### config.mk
export PLATFORM = asap7
export DESIGN_NAME = swan128_round_key_gen
export DESIGN_NICKNAME = d
export VERILOG_FILES = /design/src/rtl/swan128_pkg.sv /design/src/rtl/enc_key_schedule_128.sv /design/src/rtl/swan128_round_key_gen.sv
export SDC_FILE = /design/constraint.sdc
export NUM_CORES = 1
export LEC_CHECK = 0
export BUFFER_PORTS_ARGS = -buffer_cell BUFx2_ASAP7_75t_R
export CORE_UTILIZATION = 62
export CORNER = BC
export DETAILED_ROUTE_END_ITERATION = 10
export GPL_ROUTABILITY_DRIVEN = 0
export PLACE_DENSITY = 0.94
export SKIP_CTS_REPAIR_TIMING = 1
export SYNTH_ARGS = -nofsm -noshare
export SYNTH_HDL_FRONTEND = slang
export SYNTH_HIERARCHICAL = 1
export SYNTH_MINIMUM_KEEP_SIZE = 0
export SYNTH_SLANG_ARGS = --single-unit
export TNS_END_PERCENT = 20
### constraint.sdc
# times in ps, capacitances in fF
create_clock -name clk -period 500 [get_ports clk]
set_clock_uncertainty 5 [all_clocks]
set_input_delay 25 -clock clk [delete_from_list [all_inputs] [get_ports clk]]
set_output_delay 25 -clock clk [all_outputs]
set_load 2 [all_outputs]
### src/rtl/swan128_pkg.sv
// Shared constants and types for the SWAN128 round-key generator.
//   KEY_SIZE/SIDE_SIZE : master key and subkey widths
//   PD                 : key-schedule rotation distance
//   DELTA0             : per-step delta increment
//   ROUNDS_DEF/RW_DEF  : default subkey count and round-index width
//   state_e            : generator FSM encoding
package swan128_pkg;

    localparam int unsigned KEY_SIZE   = 128;
    localparam int unsigned SIDE_SIZE  = 64;
    localparam int unsigned PD         = 56;
    localparam int unsigned ROUNDS_DEF = 48;
    localparam int unsigned RW_DEF     = 8;

    localparam logic [SIDE_SIZE-1:0] DELTA0 = 64'h9e3779b97f4a7c15;

    typedef enum logic [1:0] {
        IDLE = 2'd0,
        RUN  = 2'd1,
        DONE = 2'd2
    } state_e;

endpackage

### src/rtl/enc_key_schedule_128.sv
// One combinational SWAN128 key-schedule step.
//   key        : current 128-bit key state (bit 0 = MSB)
//   delta      : current 64-bit delta accumulator
//   next_key   : key state after this step
//   next_delta : delta + DELTA0
//   sk         : subkey produced by this step
module enc_key_schedule_128
    import swan128_pkg::*;
(
    input  logic [0:KEY_SIZE-1]  key,
    input  logic [0:SIDE_SIZE-1] delta,
    output logic [0:KEY_SIZE-1]  next_key,
    output logic [0:SIDE_SIZE-1] next_delta,
    output logic [0:SIDE_SIZE-1] sk
);

    logic [0:KEY_SIZE-1] k0;

    // Rotate right by PD: the low PD bits move to the top.
    assign k0         = {key[KEY_SIZE-PD:KEY_SIZE-1], key[0:KEY_SIZE-PD-1]};
    assign next_delta = delta + DELTA0;
    assign sk         = k0[SIDE_SIZE:KEY_SIZE-1] + next_delta;
    assign next_key   = {k0[0:SIDE_SIZE-1], sk};

endmodule

### src/rtl/swan128_round_key_gen.sv
// SWAN128 sequential round-key generator: latches a master key and streams
// ROUNDS subkeys over a valid/ready handshake, with replay of the last key.
// Optional feature macro: SWAN128_SK_CACHE_EN (replay served from a subkey
// cache instead of recomputing the schedule; port behaviour is identical).
//   clk, rst_n             : clock, asynchronous active-low reset
//   load_valid/load_ready  : master key handshake, key_in = master key
//   sk_valid/sk_ready      : subkey handshake, sk_out = subkey
//   sk_round, sk_last      : index of the subkey on sk_out, final-subkey flag
//   replay                 : pulse in DONE to re-stream the last key
//   busy                   : stream in progress
module swan128_round_key_gen
    import swan128_pkg::*;
#(
    parameter int unsigned ROUNDS = ROUNDS_DEF,
    parameter int unsigned RW     = RW_DEF
) (
    input  logic                 clk,
    input  logic                 rst_n,
    input  logic                 load_valid,
    output logic                 load_ready,
    input  logic [0:KEY_SIZE-1]  key_in,
    output logic                 sk_valid,
    input  logic                 sk_ready,
    output logic [0:SIDE_SIZE-1] sk_out,
    output logic [RW-1:0]        sk_round,
    output logic                 sk_last,
    input  logic                 replay,
    output logic                 busy
);

    state_e                 state_q;
    logic [0:KEY_SIZE-1]    key_q;
    logic [0:KEY_SIZE-1]    mkey_q;
    logic [0:SIDE_SIZE-1]   delta_q;
    logic [RW-1:0]          round_q;

    logic [0:KEY_SIZE-1]    next_key_d;
    logic [0:SIDE_SIZE-1]   next_delta_d;
    logic [0:SIDE_SIZE-1]   sk_d;
    logic [0:SIDE_SIZE-1]   sk_sel;

    logic run;
    logic load_acc;
    logic replay_acc;
    logic sk_hs;
    logic last_round;

    assign run        = (state_q == RUN);
    assign load_acc   = load_valid && !run;
    assign replay_acc = replay && (state_q == DONE);
    assign sk_hs      = run && sk_ready;
    assign last_round = (round_q == RW'(ROUNDS - 1));

    enc_key_schedule_128 u_step (
        .key        (key_q),
        .delta      (delta_q),
        .next_key   (next_key_d),
        .next_delta (next_delta_d),
        .sk         (sk_d)
    );

`ifdef SWAN128_SK_CACHE_EN
    localparam int unsigned CW = (ROUNDS > 1) ? $clog2(ROUNDS) : 1;

    logic                 replay_q;
    logic [0:SIDE_SIZE-1] cache_q [ROUNDS];

    // Marks a stream that is being served from the cache.
    always_ff @(posedge clk or negedge rst_n) begin
        if (!rst_n) begin
            replay_q <= 1'b0;
        end else if (load_acc) begin
            replay_q <= 1'b0;
        end else if (replay_acc) begin
            replay_q <= 1'b1;
        end
    end

    // Capture each subkey of a load-initiated stream as it is consumed.
    always_ff @(posedge clk) begin
        if (sk_hs && !replay_q) begin
            cache_q[CW'(round_q)] <= sk_d;
        end
    end

    assign sk_sel = replay_q ? cache_q[CW'(round_q)] : sk_d;
`else
    localparam logic replay_q = 1'b0;

    assign sk_sel = sk_d;
`endif

    // FSM and key/delta/round state; load wins over a coincident replay.
    always_ff @(posedge clk or negedge rst_n) begin
        if (!rst_n) begin
            state_q <= IDLE;
            key_q   <= '0;
            mkey_q  <= '0;
            delta_q <= '0;
            round_q <= '0;
        end else if (load_acc) begin
            state_q <= RUN;
            key_q   <= key_in;
            mkey_q  <= key_in;
            delta_q <= '0;
            round_q <= '0;
        end else if (replay_acc) begin
            state_q <= RUN;
            key_q   <= mkey_q;
            delta_q <= '0;
            round_q <= '0;
        end else if (sk_hs) begin
            // A cached replay needs no schedule stepping.
            if (!replay_q) begin
                key_q   <= next_key_d;
                delta_q <= next_delta_d;
            end
            if (last_round) begin
                state_q <= DONE;
                round_q <= '0;
            end else begin
                round_q <= round_q + RW'(1);
            end
        end
    end

    // Outputs decode directly from registered state; sk_out is forced to
    // zero outside RUN so idle/reset values are deterministic.
    assign load_ready = !run;
    assign sk_valid   = run;
    assign busy       = run;
    assign sk_out     = run ? sk_sel : '0;
    assign sk_round   = round_q;
    assign sk_last    = run && last_round;

endmodule
==> results.cfg, run 1 <==
[die]
dieWidth_um = 28.1
num_rows = 96
die_h_um = 28.1
ioPinCount = 209
die_area_um2 = 789
start_util = 0.626
core_area_um2 = 675

[sta]
hold_viol = 23
period_share = 1.12
fmax_ghz = 1.79
setup_viol = 38
hold_slack_ps = -7.25
rsz0062_at_grt = true
drv_slew = 88
fin_crit_ps = 560
worst_pin_slew_ps = 440
worst_slack_ps = -60.1
relSlewSlack = -0.375

[synthesis]
synth_comb_area_leader = compound AO/OA/AOI/OAI gates
synth_xor_area_frac = 0.0656
synth_top_cell_area_share = 0.296
ys_ff_latch = 330
synthAdderAreaFrac = 0.0151
synth-compound-area-share = 0.325
ys.flop_type = DFFASRHQNx1
syn_area_per_cell_um2 = 0.129
syn_area_um2 = 422
netlist_instances = 3273
yosys_warnings = 33
synth-simple-area-share = 0.196
ys_types = 50
synth_top_area_cell = DFFASRHQNx1
yosys-top-cells-area = DFFASRHQNx1, AOI22x1, BUFx2, NAND2x1, AO21x1
ys_async_sr_fraction = 1.00
yosysSeqAreaShare = 0.296

[clock_tree]
clk_latency_ps = 81
path_clk_slew_ps = 24
clock_path_buffers = 3
htreeDepth = 1
cts.sinks = 330
root_buffer = BUFx8
cts_made_buffers = 19
cts_tree = built

[placement]
post_dp_cell_area_um2 = 439
dp.final_hpwl_mm = 7.93
io_buffers = 208

[routing]
drtPass1Iterations = 5
num_vias = 40358
drt_iter0_markers = 1465
ant_nets = 0
routed_via_density = 9.04
totalWireLength_mm = 14.0
route.detailed.drc = 0
wl_per_cell_um = 3.14

[worst_setup_path]
critical_path_buf_inv_count = 3
crit_path_end_kind = output port
required_ps = 470
cp_max_fo = 8
cp_cell_sequence = INVx2 > OR4x2 > BUFx3 > AOI211x1 > OA31x2 > OA21x2 > AO21x2 > XNOR2x2 > AND4x1 > OA21x2 > AO221x1 > AO21x2 > AO221x1 > AO21x1 > XOR2x2 > AND3x1 > BUFx3
path_class = register to output port
cp_top_family = compound AO/OA/AOI/OAI gates
critPathSlowestCell = DFFASRHQNx1
critPathLaunchType = register
worstPathArrival_ps = 530
slowest_delay_ps = 51

[run_status]
status = finished with violations
violations = negative hold slack, max-slew violations, negative setup slack

[global_route]
grt_pass1_vias = 28901
gr-total-overflow = 0
grt_use_total = 0.153
grt_max_degree = 129
grt_pass1_wl_mm = 15.8

[finish]
final_cell_area_um2 = 500
drive_gt1_frac = 0.433
synthToLayoutAreaGrowth_pct = 18.6
nNetsFinal = 4345
antennaDiodeCount = 0

[job]
drv_cap = 0

[min_path]
hold_class = input port to register
==> cell type report <==
cell class	instances	area, um^2
multi-input combinational	2262	256
fill	2255	174
tap	241	7.03
inverter	283	12.9
timing repair inverter	1	0.0437
tie	330	14.4
clock inverter	7	0.919
sequential	330	125
timing repair buffer	984	77.3
clock buffer	27	7.14
==> tightest hold or removal path: stages <==
cell     delay (ps)
BUFx2            11
BUFx2            12
BUFx2            13
BUFx2            14
AOI22x1           8
AOI22x1           9
==> worst paths after layout <==
check	from	end	slack, ps	cells after the start
hold reg to reg	key_q[18]$_DFFE_PN0P_	key_q[18]$_DFFE_PN0P_	34	1
hold / removal	key_in[93]	key_q[93]$_DFFE_PN0P_	-7	6
setup reg to reg	delta_q[50]$_DFFE_PN0P_	key_q[79]$_DFFE_PN0P_	-6	19
min in group asynchronous	rst_n	delta_q[14]$_DFFE_PN0P_	7	5
max in group asynchronous	rst_n	key_q[125]$_DFFE_PN0P_	319	7
setup / recovery	delta_q[50]$_DFFE_PN0P_	sk_out[9]	-60	17
==> cell usage after synthesis, drive strengths merged (2+ instances only) <==
| library cell | instances |
|---|---|
| OA211 | 106 |
| AND2 | 124 |
| AO221 | 36 |
| AOI221 | 5 |
| MAJ | 47 |
| AND5 | 16 |
| OA22 | 5 |
| AOI211 | 11 |
| OAI21 | 162 |
| NOR3 | 8 |
| AO31 | 23 |
| NAND2 | 245 |
| XNOR2 | 95 |
| NOR2 | 40 |
| AO32 | 13 |
| AND4 | 43 |
| AOI21 | 27 |
| DFFASRHQN | 330 |
| OA221 | 2 |
| OR5 | 6 |
| AOI22 | 261 |
| OA21 | 195 |
| AO21 | 251 |
| INV | 283 |
| OR2 | 47 |
| OR4 | 38 |
| AND3 | 158 |
| AO211 | 13 |
| XOR2 | 77 |
| BUF | 398 |
| OA31 | 8 |
| NAND3 | 5 |
| AO22 | 8 |
| OR3 | 182 |
==> flip-flops by register name, summed over array words and instances (netlist names) <==
register,count
mkey_q,128
delta_q,64
key_q,128
sk_round,8
state_q,2
==> kinds of logic (layout without fill, tap and decap cells) <==
family | count (synthesis) | in the layout
adders and majority gates | 48 | 48
and+or+nand+nor | 912 | 913
xor gates and xnor gates | 172 | 172
AOI/OAI and AO/OA | 1129 | 1129
other | 1 | 330
buffers and inverters | 681 | 1302
DFF | 330 | 330
==> cells in the final DEF (no fill, tap or decap), drive strengths merged, types with 47 or more instances in the layout <==
| cell | synthesis | routed |
|---|---|---|
| OA21 | 195 | 195 |
| OAI21 | 162 | 162 |
| OR3 | 182 | 182 |
| DFFASRHQN | 330 | 330 |
| NAND2 | 245 | 245 |
| OR2 | 47 | 47 |
| XNOR2 | 95 | 95 |
| OA211 | 106 | 106 |
| INV | 283 | 290 |
| XOR2 | 77 | 77 |
| AOI22 | 261 | 261 |
| TIEHI | 1 | 330 |
| AND3 | 158 | 158 |
| AO21 | 251 | 251 |
| AND2 | 124 | 124 |
| BUF | 398 | 1011 |
| MAJ | 47 | 47 |
==> per-layer routing <==
| metal | wire [um] | global-route usage | part of all wire | vias to the layer above |
|---|---|---|---|---|
| M1 | - | - | - | 12994 |
| M2 | 3320 | 0.354 | 0.24 | 20369 |
| M3 | 6970 | 0.313 | 0.50 | 5998 |
| M4 | 2650 | 0.0488 | 0.19 | 949 |
| M5 | 963 | 0.0355 | 0.069 | 36 |
| M6 | 24 | 0 | 0.0017 | 12 |
| M7 | 62 | 0 | 0.0044 | - |
==> through the flow <==
stage          cells  hold WS, ps  setup TNS [ps]  worst slack (ps)   util
5_1_grt         4465        -3.20           -1597             -66.1  0.742
2_1_floorplan   3602         3.10               0              27.1      -
6_report        4465        -7.25           -1335             -60.1  0.742
3_3_place_gp    3758         20.9               0              11.5  0.650
3_5_place_dp    3758         21.0               0              6.14  0.650
4_1_cts         3792        -60.0           -1669             -70.7  0.662
Power of run 1 is left out: the tool's default activity adds up to more than one toggle a clock period on the data nets, which glitch-free logic cannot reach.
==> inputs of run 2 (changes only) <==
--- a/config.mk
+++ b/config.mk
@@ -11,7 +11,6 @@
 export DETAILED_ROUTE_END_ITERATION = 10
 export GPL_ROUTABILITY_DRIVEN = 0
 export PLACE_DENSITY = 0.94
-export SKIP_CTS_REPAIR_TIMING = 1
 export SYNTH_ARGS = -nofsm -noshare
 export SYNTH_HDL_FRONTEND = slang
 export SYNTH_HIERARCHICAL = 1
==> run 2 against run 1 <==
Compared with the run above: the flow still finishes with violations (negative hold slack, max-slew violations, negative setup slack); worst setup slack lost 14 ps; highest routed layer unchanged; critical path depth increased by 1; wire length is 16% higher; cell area increased by 1.4%; count of clock-buffer cells in the layout stayed put; global-route usage grew 5.6 points.
==> results.cfg, run 2 (same netlist as run 1, synthesis figures left out) <==
[run_status]
status = finished with violations
violations = negative hold slack, max-slew violations, negative setup slack

[global_route]
grt_pass1_wl_mm = 21.1
grt_use_total = 0.210
grt_pass1_vias = 36099
grt_max_degree = 129
gr-total-overflow = 0

[routing]
ant_nets = 0
routed_via_density = 9.50
wl_per_cell_um = 3.56
num_vias = 43239
drt_iter0_markers = 1753
route.detailed.drc = 0
totalWireLength_mm = 16.2
drtPass1Iterations = 5

[worst_setup_path]
r2r_cells = 20
critPathLaunchType = register
worstPathArrival_ps = 544
crit_path_end_kind = output port
critPathSlowestCell = DFFASRHQNx1
cp_cell_sequence = INVx1 > OR4x2 > BUFx3 > AO221x1 > AO31x2 > AO31x2 > AO21x1 > XNOR2x2 > XOR2x2 > BUFx3 > AND3x1 > AO211x2 > AO21x1 > OR3x1 > AO21x1 > XNOR2x1 > AND3x1 > BUFx3
required_ps = 470
slowest_delay_ps = 52
cp_max_fo = 7
path_class = register to output port

[die]
ioPinCount = 209
die_h_um = 28.1
core_area_um2 = 675
start_util = 0.626
die_area_um2 = 789
dieWidth_um = 28.1
num_rows = 96

[sta]
hold_viol = 5
setup_viol = 55
hold_slack_ps = -3.00
fmax_ghz = 1.74
period_share = 1.15
worst_pin_slew_ps = 383
worst_slack_ps = -73.9
drv_slew = 104
relSlewSlack = -0.198
rsz0062_at_grt = true
fin_crit_ps = 574

[clock_tree]
cts_made_buffers = 19
clk_latency_ps = 77
root_buffer = BUFx8
htreeDepth = 1
path_clk_slew_ps = 20
clock_path_buffers = 3
cts.sinks = 330
cts_tree = built

[min_path]
whs_path_depth = 5
hold_class = input port to register

[finish]
antennaDiodeCount = 0
fin_util = 0.752
nNetsFinal = 4431
most-common-layout-cells = BUFx2, DFFASRHQNx1, TIEHIx1, AOI22x1, INVx1
reg_top3 = key_q: 128 flops, mkey_q: 128 flops, delta_q: 64 flops
drive_gt1_frac = 0.446
final_common_cell = BUFx2
synthToLayoutAreaGrowth_pct = 20.2
fillers = 2190

[placement]
dp.final_hpwl_mm = 7.93
io_buffers = 208
pre_cts_ws_ps = 6.14

[job]
drv_cap = 0
-- run 2: layer usage --
metal / vias to the layer above / share of wire / routed length, um / global-route usage
M2: 21028 / 0.22 / 3500 / 0.425
M1: 13166 / - / - / -
M5: 92 / 0.10 / 1630 / 0.0991
M7: - / 0.0059 / 95 / 0.00401
M3: 7361 / 0.47 / 7670 / 0.438
M6: 22 / 0.0028 / 45 / 0.000857
M4: 1570 / 0.20 / 3260 / 0.0646
-- run 2: worst max-delay path, delay by kind of cell (launching register included) --
kind / cells / cell delay [ps]
AOI/OAI and AO/OA: 7 / 151
buffers and inverters: 4 / 65
DFF: 1 / 52
xor gates and xnor gates: 3 / 82
and+or+nand+nor: 4 / 106
-- run 2: layout make-up --
cell class / count / area (um^2) / share of cell area
clock inverter: 7 / 0.919 / 0.00181
clock buffer: 27 / 7.14 / 0.0141
inverter: 283 / 12.9 / 0.0254
multi-input combinational: 2261 / 256 / 0.504
tap: 241 / 7.03 / 0.0138
timing repair inverter: 1 / 0.0437 / 0.0000862
timing repair buffer: 1071 / 84.0 / 0.165
sequential: 330 / 125 / 0.247
tie: 330 / 14.4 / 0.0284
-- run 2: what timing repair did --
item / in CTS / in global routing
setup buffers: 84 / 30
endpoints found under the hold margin: 311 / 4
endpoints found under the setup margin: 38 / 47
gates resized for setup: 83 / 28
cloned: 2 / 0
hold buffers: 638 / 4
pin swaps: 83 / 64
-- run 2: final timing paths --
kind | startpoint | to | slack (ps)
setup / recovery | delta_q[50]$_DFFE_PN0P_ | sk_out[0] | -74
hold / removal | key_in[36] | mkey_q[36]$_DFFE_PN0P_ | -3
setup reg to reg | delta_q[50]$_DFFE_PN0P_ | key_q[69]$_DFFE_PN0P_ | -35
hold reg to reg | key_q[87]$_DFFE_PN0P_ | key_q[87]$_DFFE_PN0P_ | 34
max in group asynchronous | rst_n | delta_q[56]$_DFFE_PN0P_ | 303
min in group asynchronous | rst_n | delta_q[26]$_DFFE_PN0P_ | 4
-- run 2: per-stage QoR --
step	instances	area, um^2	TNS (ps)
floorplan	3602	436	0
global placement	3758	439	0
detailed placement	3758	439	0
finish	4551	507	-2111
global route	4551	507	-2105
CTS	4516	503	-689
Power of run 2 is left out for the same reason.
